--- config.mk ---
export PLATFORM = asap7
export DESIGN_NAME = row_package_streamer
export DESIGN_NICKNAME = d
export VERILOG_FILES = /design/src/rtl/row_package_streamer_pkg.sv /design/src/rtl/package_skid_fifo.sv /design/src/rtl/row_package_streamer.sv
export SDC_FILE = /design/constraint.sdc
export NUM_CORES = 2
export LEC_CHECK = 0
export BUFFER_PORTS_ARGS = -buffer_cell BUFx2_ASAP7_75t_R
export CORE_AREA = 1 1 40.3 40.5
export CORNER = TC
export CTS_CLUSTER_DIAMETER = 25
export DETAILED_ROUTE_END_ITERATION = 16
export DIE_AREA = 0 0 41.3 41.5
export GPL_ROUTABILITY_DRIVEN = 0
export GPL_TIMING_DRIVEN = 0
export PLACE_DENSITY = 0.74
export SETUP_SLACK_MARGIN = 30.0
export SLEW_MARGIN = 5
export SYNTH_ARGS = -nofsm -noshare
export SYNTH_HDL_FRONTEND = slang
export SYNTH_SLANG_ARGS = --single-unit
export TNS_END_PERCENT = 100
--- constraint.sdc ---
# times in ps, capacitances in fF
create_clock -name clk -period 430 [get_ports clk]
set_input_delay 21.5 -clock clk [delete_from_list [all_inputs] [get_ports clk]]
set_output_delay 21.5 -clock clk [all_outputs]
set_load 5 [all_outputs]
--- src/rtl/row_package_streamer_pkg.sv ---
// Shared types for the row package streamer:
// widths, FSM states and the buffered package entry.
package row_package_streamer_pkg;

  localparam int NO_OF_UNITS   = 8;
  localparam int ELEMENT_WIDTH = 32;
  localparam int CNT_WIDTH     = 16;
  localparam int PKG_WIDTH     = NO_OF_UNITS * ELEMENT_WIDTH;

  typedef enum logic [1:0] {
    S_IDLE  = 2'd0,
    S_FETCH = 2'd1,
    S_DRAIN = 2'd2,
    S_DONE  = 2'd3
  } state_e;

  typedef struct packed {
    logic                 first;
    logic                 last;
    logic [CNT_WIDTH-1:0] row_index;
    logic [PKG_WIDTH-1:0] mat;
    logic [PKG_WIDTH-1:0] vec;
  } buf_entry_t;

  localparam int ENTRY_WIDTH = $bits(buf_entry_t);

endpackage

--- src/rtl/package_skid_fifo.sv ---
// Two-entry FIFO that soaks up the read issued
// while the consumer stalls.
module package_skid_fifo #(
  parameter int WIDTH = 8
) (
  input  logic             clk,
  input  logic             reset,
  input  logic             wr_en,
  input  logic [WIDTH-1:0] wr_data,
  input  logic             rd_en,
  output logic [WIDTH-1:0] rd_data,
  output logic             full,
  output logic             empty,
  output logic             valid,
  output logic             ready
);

  logic [WIDTH-1:0] mem [2];
  logic             wr_ptr;
  logic             rd_ptr;
  logic [1:0]       count;
  logic             do_wr;
  logic             do_rd;

  assign do_rd = rd_en & ~empty;
  assign do_wr = wr_en & (~full | do_rd);

  always_ff @(posedge clk) begin
    if (reset) begin
      mem[0] <= '0;
      mem[1] <= '0;
      wr_ptr <= 1'b0;
      rd_ptr <= 1'b0;
      count  <= 2'd0;
    end else begin
      if (do_wr) begin
        mem[wr_ptr] <= wr_data;
        wr_ptr      <= ~wr_ptr;
      end
      if (do_rd)
        rd_ptr <= ~rd_ptr;
      count <= count + {1'b0, do_wr}
                     - {1'b0, do_rd};
    end
  end

  assign rd_data = mem[rd_ptr];
  assign full    = (count == 2'd2);
  assign empty   = (count == 2'd0);
  assign valid   = ~empty;
  assign ready   = ~full;

endmodule

--- src/rtl/row_package_streamer.sv ---
// Streams matrix-row / vector package pairs with row
// framing to the dot-product unit from two sync memories.
module row_package_streamer
  import row_package_streamer_pkg::*;
#(
  parameter int ADDR_WIDTH = 13
) (
  input  logic                  clk,
  input  logic                  reset,
  input  logic                  cmd_valid,
  output logic                  cmd_ready,
  input  logic [CNT_WIDTH-1:0]  cmd_no_of_rows,
  input  logic [CNT_WIDTH-1:0]  cmd_no_of_multiples,
  input  logic [ADDR_WIDTH-1:0] cmd_row_base,
  input  logic [ADDR_WIDTH-1:0] cmd_vec_base,
  output logic                  row_mem_rd_en,
  output logic                  vec_mem_rd_en,
  output logic [ADDR_WIDTH-1:0] row_mem_addr,
  output logic [ADDR_WIDTH-1:0] vec_mem_addr,
  input  logic [PKG_WIDTH-1:0]  row_mem_rdata,
  input  logic [PKG_WIDTH-1:0]  vec_mem_rdata,
  output logic                  pkg_valid,
  input  logic                  pkg_ready,
  output logic [PKG_WIDTH-1:0]  first_row_output,
  output logic [PKG_WIDTH-1:0]  second_row_output,
  output logic                  pkg_first,
  output logic                  pkg_last,
  output logic [CNT_WIDTH-1:0]  row_index,
  output logic [CNT_WIDTH-1:0]  no_of_multiples_out,
  output logic                  busy,
  output logic                  done
);

  localparam logic [ADDR_WIDTH-1:0] A_ONE = ADDR_WIDTH'(1);
  localparam logic [CNT_WIDTH-1:0]  C_ONE = CNT_WIDTH'(1);

  state_e                state;
  logic [ADDR_WIDTH-1:0] row_addr;
  logic [ADDR_WIDTH-1:0] vec_addr;
  logic [ADDR_WIDTH-1:0] vec_base;
  logic [CNT_WIDTH-1:0]  rows;
  logic [CNT_WIDTH-1:0]  mults;
  logic [CNT_WIDTH-1:0]  pkg_idx;
  logic [CNT_WIDTH-1:0]  row_cnt;

  logic                  inflight;
  logic                  tag_first;
  logic                  tag_last;
  logic [CNT_WIDTH-1:0]  tag_row;

  buf_entry_t            wr_entry;
  buf_entry_t            rd_entry;
  logic                  fifo_full;
  logic                  fifo_empty;
  logic                  fifo_valid;
  logic                  fifo_ready;
  logic                  pop;
  logic                  issue;
  logic [1:0]            occ;
  logic [2:0]            used;
  logic                  last_pkg;
  logic                  last_row;

  assign last_pkg = (pkg_idx == mults - C_ONE);
  assign last_row = (row_cnt == rows - C_ONE);
  assign pop      = fifo_valid & pkg_ready;
  assign occ      = {fifo_full, fifo_valid & fifo_ready};
  assign used     = {1'b0, occ} + {2'b0, inflight};

  // The entry leaving this cycle frees a slot, which
  // keeps a full-rate stream free of bubbles.
  assign issue = (state == S_FETCH)
               & (used < 3'd2 + {2'b0, pop});

  always_ff @(posedge clk) begin
    if (reset) begin
      state     <= S_IDLE;
      row_addr  <= '0;
      vec_addr  <= '0;
      vec_base  <= '0;
      rows      <= '0;
      mults     <= '0;
      pkg_idx   <= '0;
      row_cnt   <= '0;
      inflight  <= 1'b0;
      tag_first <= 1'b0;
      tag_last  <= 1'b0;
      tag_row   <= '0;
    end else begin
      inflight <= issue;
      if (issue) begin
        tag_first <= (pkg_idx == '0);
        tag_last  <= last_pkg;
        tag_row   <= row_cnt;
      end
      unique case (state)
        S_IDLE: begin
          if (cmd_valid) begin
            rows     <= cmd_no_of_rows;
            mults    <= cmd_no_of_multiples;
            vec_base <= cmd_vec_base;
            row_addr <= cmd_row_base;
            vec_addr <= cmd_vec_base;
            pkg_idx  <= '0;
            row_cnt  <= '0;
            if (cmd_no_of_rows == '0 ||
                cmd_no_of_multiples == '0)
              state <= S_DONE;
            else
              state <= S_FETCH;
          end
        end
        S_FETCH: begin
          if (issue) begin
            row_addr <= row_addr + A_ONE;
            if (last_pkg) begin
              vec_addr <= vec_base;
              pkg_idx  <= '0;
              row_cnt  <= row_cnt + C_ONE;
              if (last_row)
                state <= S_DRAIN;
            end else begin
              vec_addr <= vec_addr + A_ONE;
              pkg_idx  <= pkg_idx + C_ONE;
            end
          end
        end
        S_DRAIN: begin
          if (fifo_empty && !inflight)
            state <= S_DONE;
        end
        S_DONE:  state <= S_IDLE;
        default: state <= S_IDLE;
      endcase
    end
  end

  always_comb begin
    wr_entry           = '0;
    wr_entry.first     = tag_first;
    wr_entry.last      = tag_last;
    wr_entry.row_index = tag_row;
    wr_entry.mat       = row_mem_rdata;
    wr_entry.vec       = vec_mem_rdata;
  end

  package_skid_fifo #(
    .WIDTH (ENTRY_WIDTH)
  ) u_fifo (
    .clk     (clk),
    .reset   (reset),
    .wr_en   (inflight),
    .wr_data (wr_entry),
    .rd_en   (pop),
    .rd_data (rd_entry),
    .full    (fifo_full),
    .empty   (fifo_empty),
    .valid   (fifo_valid),
    .ready   (fifo_ready)
  );

  assign cmd_ready           = (state == S_IDLE);
  assign busy                = (state != S_IDLE);
  assign done                = (state == S_DONE);
  assign row_mem_rd_en       = issue;
  assign vec_mem_rd_en       = issue;
  assign row_mem_addr        = row_addr;
  assign vec_mem_addr        = vec_addr;
  assign no_of_multiples_out = mults;

  assign pkg_valid         = fifo_valid;
  assign first_row_output  = rd_entry.mat;
  assign second_row_output = rd_entry.vec;
  assign pkg_first         = rd_entry.first;
  assign pkg_last          = rd_entry.last;
  assign row_index         = rd_entry.row_index;

endmodule

==> impl_metrics.csv <==
group,metric,value,unit
run_status,run_status,"finished clean",
worst_setup_path,worst-endpoint-required,536,ps
synth,synth_fp_nets,6603,
cts,cts.clk_slew.worst_paths,18,ps
cells_and_area,final-instance-count-excl-fill,10600,
worst_setup_path,rr_worst_depth,11,
worst_setup_path,worstPathMaxFanout,5,
floorplanning,die_area,1710,sq um
timing,finalHoldViolations,0,
cells_and_area,final_design_area_no_fill,1110,sq um
cells_and_area,area_delta_synth_final,44.5,%
placement,dp_hpwl,17800,um
worst_setup_path,startpoint_type_of_the_worst_setup_path,"flip-flop",
pwr,cellLeakagePower,1090,nW
worst_setup_path,cpMaxStageDelayCell,"DFFHQNx1",
global_route,grt_first_pass_wirelength,36300,um
route,vias_per_cell,7.39,
floorplanning,initial_utilization,49.4,%
route,detailroute.via_count,78200,
cells_and_area,fin_nets,10800,
synth,synthDominantAreaCellType,"DFFHQNx1",
cells_and_area,finish.utilization,71.4,%
synth,synth_compound_gate_area_share,32.8,%
timing,whs,8.65,ps
route,firstDrtPassIters,4,
synth,syn-cell-area,765,sq um
worst_setup_path,regToRegEndpoint,"pkg_idx[5]",
timing,final_period_minus_worst_setup_slack,421,ps
cts,ctsLongestPathBuffers,3,
synth,synthTopCellsByArea,"DFFHQNx1 (45%), OA21x2 (14%), AO22x1 (9.0%), NAND2x1 (6.9%), AO21x1 (6.7%)",
hold_path,hold_end,"u_fifo.mem[0][133]",
global_route,grt_pass1_vias,62100,
worst_setup_path,worstSetupEndpointType,"flip-flop",
route,detail_route.wl_per_cell,2.70,um
timing,clock-skew-final,13.7,ps
pwr,power_density,11400,nW/um^2
cts,worst_skew_pair.late_latency,113,ps
synth,synth-simple-area-share,9.80,%
cts,clock_sinks,1189,
worst_setup_path,regToRegStartpoint,"no_of_multiples_out[2]",
pwr,max-vdd-ir-drop,5.48,mV
floorplanning,core-area,1550,sq um
worst_setup_path,crit_arrival,526,ps
cells_and_area,drive_gt1_share,57.9,%
synth,synth-adder-area-share,0,%
floorplanning,row_count,146,
worst_setup_path,r2r_slack,9,ps
cts,clockRootBuffer,"BUFx8",
timing,slew_headroom,53.1,%
global_route,grt_start_max_net_pins,27,
worst_setup_path,timing.critical_path.slowest_cell_delay,58,ps
synth,largest_family_of_logic_cells_by_synthesized_area,"compound AO/OA/AOI/OAI gates",
synth,synth.most_common_cell,"DFFHQNx1",
synth,syn_avg_cell_area,0.127,sq um
placement,dpl.cell_count,7546,
route,route.final.wire_length,28500,um
placement,placed_cell_area,860,sq um
worst_setup_path,crit_top_cell,"OA21x2",
worst_setup_path,path_buf_inv,3,
route,antenna_violating_nets_post_route,0,
route,post-route-drc-count,0,
timing,worst-slew-pin-transition,150,ps
timing,finalSetupViolCount,0,
placement,buffer_ports.inserted,1151,
cts,htree_levels,2,
synth,synth_top_area_share,45.3,%
floorplanning,die_h,41.5,um
synth,synth.top_cells.by_count,"DFFHQNx1 (1189), INVx1 (1137), OA21x2 (1053)",
hold_path,timing.hold.worst_path_depth,6,
worst_setup_path,crit_path_cell_trace,"BUFx6f > AND4x1 > BUFx3 > AND3x1 > XNOR2x2 > OA21x2 > OR5x2 > OA21x2 > OA21x2 > BUFx6f > OA211x2",
synth,postSynth.topFlopCell,"DFFHQNx1",
worst_setup_path,worst_path_dominant_cell_family,"compound AO/OA/AOI/OAI gates",
hold_path,holdCritPathClass,"primary input to flip-flop",
flow_run,maxCapViolCount,0,
synth,post_synth_xor_area_fraction,1.05,%
floorplanning,io_pins,1152,
synth,synth.yosys.seq_area_share,45.3,%
floorplanning,die_width,41.3,um
global_route,grt-ovfl-total,0,
synth,async_reset_ff_share,0,%
synth,synth.distinct_cells,37,
cells_and_area,antenna-diode-count,0,
cts,tritoncts,"built",
synth,count_of_yosys_warnings_during_synthesis,1,
route,initialDrtViolationCount,1519,
cts,cts_made_buffers,61,
global_route,total_global_routing_track_utilization,16.9,%
worst_setup_path,path_class,"flip-flop to flip-flop",
timing,rsz0062_at_grt,"yes",
timing,final_min_period_over_clock_period,97.8,%
synth,postSynthCellCount,6029,
timing,final_max_slew_viol_count,0,
hold_path,min_from,"vec_mem_rdata[133]",
synth,synth.ff_latch_count,1189,
timing,timing.fmax,2.38,GHz
==> power breakdown <==
| group | internal, W | leakage, nW | total, W | switching, W |
|---|---|---|---|---|
| sequential | 0.00430 | 263 | 0.00468 | 0.000379 |
| combinational | 0.00251 | 790 | 0.00549 | 0.00298 |
| clock | 0.00119 | 39.4 | 0.00239 | 0.00120 |
==> cell type report <==
cell class,instances,area (sq um)
Buffer,467,37.8
Clock buffer,89,23.8
Clock inverter,22,2.92
Fill cell,6126,442
Inverter,1137,49.8
Multi-Input combinational cell,3236,335
Sequential cell,1189,347
Tap cell,366,10.7
Timing Repair Buffer,4086,299
==> flip-flops by register name, summed over array words and instances (netlist names), named ones only <==
| register | count |
|---|---|
| inflight | 1 |
| no_of_multiples_out | 16 |
| pkg_idx | 16 |
| row_cnt | 16 |
| row_mem_addr | 13 |
| rows | 16 |
| state | 2 |
| tag_first | 1 |
| tag_last | 1 |
| tag_row | 16 |
| u_fifo.count | 2 |
| u_fifo.mem | 1060 |
| u_fifo.rd_ptr | 1 |
| u_fifo.wr_ptr | 1 |
| vec_base | 13 |
| vec_mem_addr | 13 |
==> per-layer routing <==
metal | GRT usage [%] | vias up | routed length, um
M7 | 0 | - | 0
M1 | - | 28100 | -
M6 | 0.152 | 10 | 34
M2 | 35.3 | 40400 | 8260
M3 | 32.9 | 8277 | 13700
M5 | 6.64 | 38 | 1650
M4 | 8.64 | 1397 | 4920
==> through the flow <==
stage          setup TNS [ps]  total power [W]  setup slack (ps)
2_1_floorplan               0          0.00827              29.0
3_3_place_gp            -21.1          0.00944             -6.19
3_5_place_dp            -41.6          0.00946             -7.74
4_1_cts                     0           0.0120              18.4
5_1_grt                     0           0.0128              8.11
6_report                    0           0.0126              9.46
==> cell families (layout without fill, tap and decap cells) <==
family | after synthesis | count (layout)
flip-flops | 1189 | 1189
XOR/XNOR | 50 | 50
AND/OR/NAND/NOR | 838 | 838
AO/OA/AOI/OAI | 2348 | 2348
buffers and inverters | 1604 | 5801
==> worst min-delay path, delay by kind of cell <==
family,cells,cell delay [ps]
compound gates,1,19
buf+inv,5,90
==> cell usage in the layout (no fill, tap or decap), drive strengths merged, types with 10 or more instances in the layout <==
cell type / instances
NAND2: 608
OAI21: 33
OR2: 19
OR4: 24
OR5: 10
NOR2: 21
BUF: 4642
AOI21: 22
OA211: 77
AO21: 584
AND3: 35
AO22: 523
AND2: 23
XOR2: 21
AND4: 16
XNOR2: 29
OR3: 68
OAI22: 19
INV: 1155
OA21: 1053
DFFHQN: 1189
==> what timing repair did <==
item / CTS / global route
pin swaps: 8 / 7
hold buffers: 1538 / 1350
setup endpoints to repair: 1360 / 1098
gates resized for setup: 108 / 76
gates cloned: 0 / 2
endpoints found under the hold margin: 1119 / 666
setup buffers: 29 / 16
==> how the worst max path moves through the flow <==
stage                           startpoint          end  slack [ps]  cells after the start
finish              no_of_multiples_out[2]   pkg_idx[5]           9                     11
global route        no_of_multiples_out[2]   pkg_idx[5]           8                     12
CTS                 no_of_multiples_out[2]   pkg_idx[5]          18                     11
detailed placement  no_of_multiples_out[2]   pkg_idx[5]          -8                     11
global placement    no_of_multiples_out[4]  row_cnt[11]          -6                      9
floorplan           no_of_multiples_out[1]   pkg_idx[5]          29                     11
Power figures use the tool's default switching activity.
